## src/rtl/serial_compa_ctrl.sv

```systemverilog
// Serial MSB-first magnitude comparator sequencer driving one shared external
// one-digit comparator, with start/busy/done handshake and three-LED result.
module serial_compa_ctrl #(
  parameter int unsigned WIDTH = 8,
  parameter int unsigned CW    = $clog2(WIDTH + 1)
) (
  input  logic             clk,
  input  logic             rst,
  input  logic             start,
  input  logic [WIDTH-1:0] a_in,
  input  logic [WIDTH-1:0] b_in,
  output logic             cmp_A,
  output logic             cmp_B,
  input  logic             cmp_lt,
  input  logic             cmp_eq,
  input  logic             cmp_gt,
  output logic             busy,
  output logic             done,
  output logic             led_A_lt_B,
  output logic             led_A_eq_B,
  output logic             led_A_gt_B,
  output logic [CW-1:0]    steps,
  output logic             err
);

  localparam int unsigned IW = $clog2(WIDTH);

  typedef enum logic [1:0] {
    S_IDLE = 2'd0,
    S_SCAN = 2'd1,
    S_DONE = 2'd2
  } state_t;

  state_t           state_q, state_d;
  logic [WIDTH-1:0] a_q, a_d;
  logic [WIDTH-1:0] b_q, b_d;
  logic [IW-1:0]    idx_q, idx_d;
  logic             lt_q, lt_d;
  logic             eq_q, eq_d;
  logic             gt_q, gt_d;
  logic [CW-1:0]    steps_q, steps_d;
  logic             err_q, err_d;
  logic             onehot;

  always_ff @(posedge clk) begin
    if (rst) begin
      state_q <= S_IDLE;
      a_q     <= '0;
      b_q     <= '0;
      idx_q   <= '0;
      lt_q    <= 1'b0;
      eq_q    <= 1'b0;
      gt_q    <= 1'b0;
      steps_q <= '0;
      err_q   <= 1'b0;
    end else begin
      state_q <= state_d;
      a_q     <= a_d;
      b_q     <= b_d;
      idx_q   <= idx_d;
      lt_q    <= lt_d;
      eq_q    <= eq_d;
      gt_q    <= gt_d;
      steps_q <= steps_d;
      err_q   <= err_d;
    end
  end

  always_comb begin
    onehot = 1'b0;
    case ({cmp_lt, cmp_eq, cmp_gt})
      3'b100, 3'b010, 3'b001: onehot = 1'b1;
      default:                onehot = 1'b0;
    endcase
  end

  always_comb begin
    state_d = state_q;
    a_d     = a_q;
    b_d     = b_q;
    idx_d   = idx_q;
    lt_d    = lt_q;
    eq_d    = eq_q;
    gt_d    = gt_q;
    steps_d = steps_q;
    err_d   = err_q;
    case (state_q)
      S_IDLE: begin
        if (start) begin
          a_d     = a_in;
          b_d     = b_in;
          idx_d   = IW'(WIDTH - 1);
          lt_d    = 1'b0;
          eq_d    = 1'b0;
          gt_d    = 1'b0;
          steps_d = '0;
          err_d   = 1'b0;
          state_d = S_SCAN;
        end
      end
      S_SCAN: begin
        // Count every examined pair; saturate so a bad idx can never overflow it
        if (steps_q != CW'(WIDTH)) begin
          steps_d = CW'(steps_q + CW'(1));
        end
        if (!onehot) begin
          err_d   = 1'b1;
          lt_d    = 1'b0;
          eq_d    = 1'b0;
          gt_d    = 1'b0;
          state_d = S_DONE;
        end else if (cmp_gt) begin
          gt_d    = 1'b1;
          state_d = S_DONE;
        end else if (cmp_lt) begin
          lt_d    = 1'b1;
          state_d = S_DONE;
        end else if (idx_q == '0) begin
          eq_d    = 1'b1;
          state_d = S_DONE;
        end else begin
          idx_d = IW'(idx_q - IW'(1));
        end
      end
      S_DONE: begin
        state_d = S_IDLE;
      end
      default: begin
        state_d = S_IDLE;
      end
    endcase
  end

  // Comparator operands come straight from the captured operands, gated to SCAN
  assign cmp_A      = (state_q == S_SCAN) & a_q[idx_q];
  assign cmp_B      = (state_q == S_SCAN) & b_q[idx_q];
  assign busy       = (state_q == S_SCAN) | (state_q == S_DONE);
  assign done       = (state_q == S_DONE);
  assign led_A_lt_B = lt_q;
  assign led_A_eq_B = eq_q;
  assign led_A_gt_B = gt_q;
  assign steps      = steps_q;
  assign err        = err_q;

endmodule

```

## config.mk

```make
export PLATFORM = ihp-sg13g2
export DESIGN_NAME = serial_compa_ctrl
export DESIGN_NICKNAME = d
export VERILOG_FILES = /design/src/rtl/serial_compa_ctrl.sv
export SDC_FILE = /design/constraint.sdc
export NUM_CORES = 1
export LEC_CHECK = 0
export ABC_AREA = 1
export BUFFER_PORTS_ARGS = -buffer_cell sg13g2_buf_2
export CAP_MARGIN = 5
export CORE_MARGIN = 20
export CORE_UTILIZATION = 45
export CTS_BUF_LIST = sg13g2_buf_4 sg13g2_buf_8
export CTS_CLUSTER_DIAMETER = 150
export DETAILED_ROUTE_END_ITERATION = 6
export GPL_TIMING_DRIVEN = 0
export PLACE_DENSITY = 0.68
export SYNTH_ARGS = -nofsm -noshare
export SYNTH_HDL_FRONTEND = slang
export SYNTH_SLANG_ARGS = --single-unit
```

## constraint.sdc

```tcl
create_clock -name clk -period 1.8 [get_ports clk]
set_clock_uncertainty 0.05 [all_clocks]
set_input_delay 0.18 -clock clk [delete_from_list [all_inputs] [get_ports clk]]
set_output_delay 0.18 -clock clk [all_outputs]
set_load 0.05 [all_outputs]
```

=== Yosys cells after proc, flatten, opt, wreduce, memory -nomap -nowiden ===
Cells that the tools add are included.

* Register bits: 29
* Input bits: 22
* Output and inout bits: 12

* $add $sub $neg: 2
* $lt $le $gt $ge: 1
* Eq/ne operators: 19
* Multiplexer cells: 35
* Bitwise operators: 3
* Reduce and logical (&&, ||, !) cells: 12

{| class="wikitable"
|+ Operator list
! cell !! number
|-
| 2-to-1 mux 3 bit || 5
|-
| inequality test 3 bit (second input constant) || 5
|-
| 2-to-1 mux 1 bit || 14
|-
| inequality test 2 bit (second input constant) || 7
|-
| 2-to-1 mux 2 bit || 5
|-
| AND reduction 3 bit || 3
|-
| 2-to-1 mux 4 bit || 2
|-
| case mux 1 bit (2 select lines) || 4
|-
| case mux 4 bit (2 select lines) || 1
|-
| binary-select mux 1 bit (select 3 bit) || 2
|-
| case mux 3 bit (2 select lines) || 1
|-
| AND reduction 6 bit || 1
|-
| inequality test 5 bit (second input constant) || 1
|-
| AND reduction 5 bit || 1
|-
| adder 4 x 1 -> 4 bit (second input constant) || 1
|-
| less-than comparator 3 x 4 -> 1 bit (second input constant) || 1
|-
| inequality test 4 bit (second input constant) || 1
|-
| case mux 2 bit (2 select lines) || 1
|-
| AND reduction 2 bit || 2
|-
| AND reduction 4 bit || 1
|-
| equality test 3 x 1 -> 1 bit (second input constant) || 1
|-
| equality test 3 x 2 -> 1 bit (second input constant) || 1
|-
| equality test 3 bit (second input constant) || 1
|-
| zero test 3 bit || 1
|-
| other kinds (8) || 9
|}

=== Longest topological paths before layout ===
* Word-level depth: 6
* Depth in mapped cells: 9
* Depth with buffers taken out: 9

=== Worst setup path after synthesis ===
Ideal clock, no wire load.

* Kind: reg2out
* Start point: register idx_q[2]
* End point: output cmp_A
* Data arrival time: 0.879 ns
* Slack: 0.691 ns
* Cell stages (with the launch flop): 6
* Buffers on the path: 1
* Path through: dfrbpq_1 > buf_1 > nand2_1 > o21ai_1 > a21oi_1 > a21oi_1

* Cells in the longest elaborated chain, start to end: 3

{| class="wikitable"
|+ RTL lines
! what !! RTL line !! source
|-
| from (decl) || 37 || <nowiki>logic [IW-1:0] idx_q, idx_d;</nowiki>
|-
| from (signal assigned) || 60 || <nowiki>idx_q <= idx_d;</nowiki>
|-
| binary-select mux 1 bit (select 3 bit) || 135 || <nowiki>assign cmp_A = (state_q == S_SCAN) & a_q[idx_q];</nowiki>
|-
| 2-to-1 mux 1 bit (implied by the code) || 135 ||
|-
| bitwise AND 1 bit || 135 ||
|-
| to (decl) || 12 || <nowiki>output logic cmp_A,</nowiki>
|}

Every way passes these cells. The select of a mux whose other input is x is not followed.

=== Worst setup path in the final report ===
* Start point: register state_q[1]
* End point: output cmp_A

* Cells in the longest elaborated chain, start to end: 2

{| class="wikitable"
|+ RTL lines
! what !! RTL line !! source
|-
| from (decl) || 34 || <nowiki>state_t state_q, state_d;</nowiki>
|-
| from (signal assigned) || 57 || <nowiki>state_q <= state_d;</nowiki>
|-
| equality test 2 x 1 -> 1 bit || 135 ||
|-
| bitwise AND 1 bit || 135 ||
|}

Every way passes these cells.

==> impl_results.html <==
<table>
<tr><th>Metric</th><th>Value</th></tr>
<tr><th colspan="2">Outcome</th></tr>
<tr><td>Status</td><td>finished, final reports clean</td></tr>
<tr><th colspan="2">Clock network</th></tr>
<tr><td>Deepest level of the CTS H-tree</td><td>3</td></tr>
<tr><td>TritonCTS clock tree</td><td>built</td></tr>
<tr><td>Number of buffers inserted by post-CTS setup repair</td><td>0</td></tr>
<tr><td>Maximum count of clock buffers along a single path</td><td>2</td></tr>
<tr><td>Clock insertion delay at the later pin of the skew report</td><td>0.21 ns</td></tr>
<tr><td>Gates resized, CTS repair</td><td>0</td></tr>
<tr><td>Number of clock buffers inserted by TritonCTS</td><td>9</td></tr>
<tr><td>Clock sink total</td><td>29</td></tr>
<tr><td>Clock edge transition at the registers on the reported setup and hold paths</td><td>0.04 ns</td></tr>
<tr><td>Hold Buf Count CTS</td><td>0</td></tr>
<tr><td>Cell at the root of the clock tree</td><td>sg13g2_buf_4</td></tr>
<tr><th colspan="2">Worst setup path</th></tr>
<tr><td>Startpoint type of the worst setup path</td><td>flip-flop</td></tr>
<tr><td>Signal arrival time at the worst endpoint</td><td>1.22 ns</td></tr>
<tr><td>CP max stage delay</td><td>0.22 ns</td></tr>
<tr><td>Peak fanout along the critical path</td><td>8</td></tr>
<tr><td>Dominant cell type by count on the critical path</td><td>sg13g2_inv_4</td></tr>
<tr><td>Critical setup path kind</td><td>flip-flop to primary output</td></tr>
<tr><td>Cell with the largest stage delay on the worst path</td><td>sg13g2_dfrbpq_1</td></tr>
<tr><td>Cell breakdown of the critical path</td><td>inv_4 &gt; nand2_2 &gt; inv_4 &gt; buf_1 &gt; and2_1 &gt; o21ai_1 &gt; a21oi_1 &gt; buf_2</td></tr>
<tr><td>Critical path required time</td><td>1.57 ns</td></tr>
<tr><td>Kind of end point of the critical path</td><td>primary output</td></tr>
<tr><th colspan="2">Place</th></tr>
<tr><td>Port Buf Inserts</td><td>33</td></tr>
<tr><td>Routability congestion estimate</td><td>0.477</td></tr>
<tr><td>Post-detailed-placement half-perimeter wirelength</td><td>3940 microns</td></tr>
<tr><th colspan="2">Synthesis</th></tr>
<tr><td>Per-instance average area after synthesis</td><td>14.3 sq um</td></tr>
<tr><td>YS warnings</td><td>1</td></tr>
<tr><td>Summed instance area of the synthesized netlist</td><td>0.00277 sq mm</td></tr>
<tr><td>Post-Syn Instances</td><td>193</td></tr>
<tr><td>Sequential-to-total area share from yosys stat</td><td>0.514</td></tr>
<tr><td>Number of distinct library cells after synthesis</td><td>22</td></tr>
<tr><td>Synth Register Bits</td><td>29</td></tr>
<tr><th colspan="2">Die</th></tr>
<tr><td>Top Ports</td><td>34</td></tr>
<tr><td>Placeable Area</td><td>0.00588 sq mm</td></tr>
<tr><td>Height of the die</td><td>118 microns</td></tr>
<tr><td>Row count</td><td>20</td></tr>
<tr><td>Die extent in x</td><td>118 microns</td></tr>
<tr><td>Initial standard-cell utilization of the core</td><td>0.470</td></tr>
<tr><td>Die Outline Area</td><td>0.0140 sq mm</td></tr>
<tr><td>TAP cells</td><td>0</td></tr>
<tr><th colspan="2">Global route</th></tr>
<tr><td>Remaining global-route overflow</td><td>0</td></tr>
<tr><td>Global-route wire length before repair</td><td>7870 microns</td></tr>
<tr><td>GRT Util Overall</td><td>0.0518</td></tr>
<tr><td>Vias in the first global route</td><td>1356</td></tr>
<tr><td>Antenna violations before repair</td><td>0</td></tr>
<tr><td>Maximum number of pins on one net before global-route repair</td><td>9</td></tr>
<tr><th colspan="2">Detailed routing</th></tr>
<tr><td>Detailed Routing Iterations Pass 1</td><td>4</td></tr>
<tr><td>Final wirelength</td><td>4950 microns</td></tr>
<tr><td>Via count normalized by instance count</td><td>4.83</td></tr>
<tr><td>Number of routed nets with antenna violations</td><td>0</td></tr>
<tr><td>DRT iter0 DRCs</td><td>45</td></tr>
<tr><td>Via count</td><td>1324</td></tr>
<tr><td>Drt wl/cell</td><td>18.1 microns</td></tr>
<tr><td>DRC errors left</td><td>0</td></tr>
<tr><th colspan="2">Final layout</th></tr>
<tr><td>Ant diodes</td><td>0</td></tr>
<tr><td>Share of final-layout standard cells stronger than drive strength 1</td><td>0.197</td></tr>
<tr><td>Area taken by multi-input logic gates</td><td>0.00111 sq mm</td></tr>
<tr><td>Layout filler cell count</td><td>350</td></tr>
<tr><td>NumNets Final</td><td>295</td></tr>
<tr><td>Storage cell area</td><td>0.00142 sq mm</td></tr>
<tr><td>Layout-stage area growth over the synthesis result</td><td>25.6%</td></tr>
<tr><th colspan="2">Timing</th></tr>
<tr><td>Post-layout min period</td><td>1.45 ns</td></tr>
<tr><td>Fin Setup TNS</td><td>0 ns</td></tr>
<tr><td>Final setup violation count</td><td>0</td></tr>
<tr><td>Fmax achieved</td><td>692 MHz</td></tr>
<tr><td>Relative max-transition margin</td><td>0.893</td></tr>
<tr><td>Share of the clock period used by the worst path</td><td>0.803</td></tr>
<tr><td>Number of hold violations in the final report</td><td>0</td></tr>
<tr><td>Number of pins with negative max-slew slack in the final report</td><td>0</td></tr>
<tr><td>Slew at the pin closest to its max-slew limit</td><td>0.269 ns</td></tr>
<tr><td>Max-fanout violation count</td><td>0</td></tr>
<tr><td>Fin Hold WS</td><td>0.0751 ns</td></tr>
<tr><td>Unrepaired setup endpoints after global routing</td><td>false</td></tr>
<tr><th colspan="2">Run</th></tr>
<tr><td>Maximum capacitance violations</td><td>0</td></tr>
<tr><th colspan="2">Worst hold path</th></tr>
<tr><td>HP Class</td><td>input port to flip-flop</td></tr>
<tr><th colspan="2">Power</th></tr>
<tr><td>Total leakage power</td><td>162 nW</td></tr>
<tr><td>Power per cell area</td><td>420 mW/mm^2</td></tr>
<tr><td>Largest vdd supply drop</td><td>3710 uV</td></tr>
</table>
[layer usage]
layer | track usage | share of wire | routed length (microns)
Metal2 | 0.128 | 0.58 | 2860
Metal3 | 0.0845 | 0.41 | 2040
Metal4 | 0 | 0.0061 | 30
Metal5 | 0 | 0.0040 | 20
[cell usage in the layout, fill, tap and decap left out, drive strengths merged]
master / count
nand3: 11
buf: 56
tiehi: 29
nand2: 32
inv: 33
nor3: 3
o21ai: 27
xor2: 1
a21oi: 31
nor2b: 3
nor2: 13
and2: 3
nand2b: 1
nand3b: 1
and3: 1
dfrbpq: 29
[path summary, 6_finish.rpt]
kind / start / end / slack (ns) / cells past startpoint
worst max-delay path: state_q[1]$_SDFFE_PP0P_ / cmp_A / 0.35 / 8
worst min-delay path: b_in[0] / b_q[0]$_SDFFE_PP0P_ / 0.08 / 3
worst max register to register: state_q[1]$_SDFFE_PP0P_ / a_q[5]$_SDFFE_PP0P_ / 0.52 / 6
worst min register to register: led_A_eq_B$_SDFFE_PP0P_ / led_A_eq_B$_SDFFE_PP0P_ / 0.24 / 2
[state kept, by name, indices dropped and copies added (netlist names)]
register / count
steps: 4
err: 1
b_q: 8
led_A_eq_B: 1
led_A_gt_B: 1
a_q: 8
idx_q: 3
state_q: 2
led_A_lt_B: 1
[final cells by class]
class                           instances  share of cell area
Sequential cell                        29               0.409
Multi-Input combinational cell        127               0.320
Clock inverter                          3             0.00470
Clock buffer                            9              0.0376
Inverter                               30              0.0507
Buffer                                  6              0.0141
Timing Repair Buffer                   41               0.103
Tie cell                               29              0.0606
[critical path, delay by kind of cell (launching register included)]
kind                   cells  cell delay, ns
AO/OA/AOI/OAI              2            0.13
buffers and inverters      4            0.41
flip-flops                 1            0.22
AND/OR/NAND/NOR            2            0.25
[synthesized netlist by cell type, drive strengths merged]
| cell | number | area, sq um |
|---|---|---|
| a21oi | 31 | 281 |
| and2 | 3 | 27.2 |
| and3 | 1 | 12.7 |
| buf | 6 | 49.0 |
| dfrbpq | 29 | 1420 |
| inv | 30 | 176 |
| nand2 | 32 | 243 |
| nand2b | 1 | 9.07 |
| nand3 | 11 | 99.8 |
| nand3b | 1 | 12.7 |
| nor2 | 13 | 98.0 |
| nor2b | 3 | 27.2 |
| nor3 | 3 | 41.7 |
| o21ai | 27 | 245 |
| tiehi | 1 | 7.26 |
| xor2 | 1 | 14.5 |
[power by group]
group	internal (mW)	switching, mW	total [mW]
registers	0.927	0.0176	0.945
logic	0.0625	0.112	0.175
clock network	0.187	0.153	0.340
[cells by family after synthesis]
kind of cell | synth area share
other cells | 0.00262
buf+inv | 0.0814
flops | 0.514
xor+xnor | 0.00525
simple gates | 0.207
compound gates | 0.190
[metrics by stage]
step                       util  setup WS (ns)  instance area (sq um)  total power, mW  std cells
after detailed placement  0.566          0.494                   3330             1.13        262
after global routing      0.591          0.253                   3470             1.52        274
after floorplan               -          0.691                   2970             1.07        221
after CTS                 0.591          0.331                   3470             1.47        274
after global placement    0.556          0.677                   3270             1.12        254
final                     0.591          0.354                   3470             1.46        274
Power figures use the tool's default switching activity.
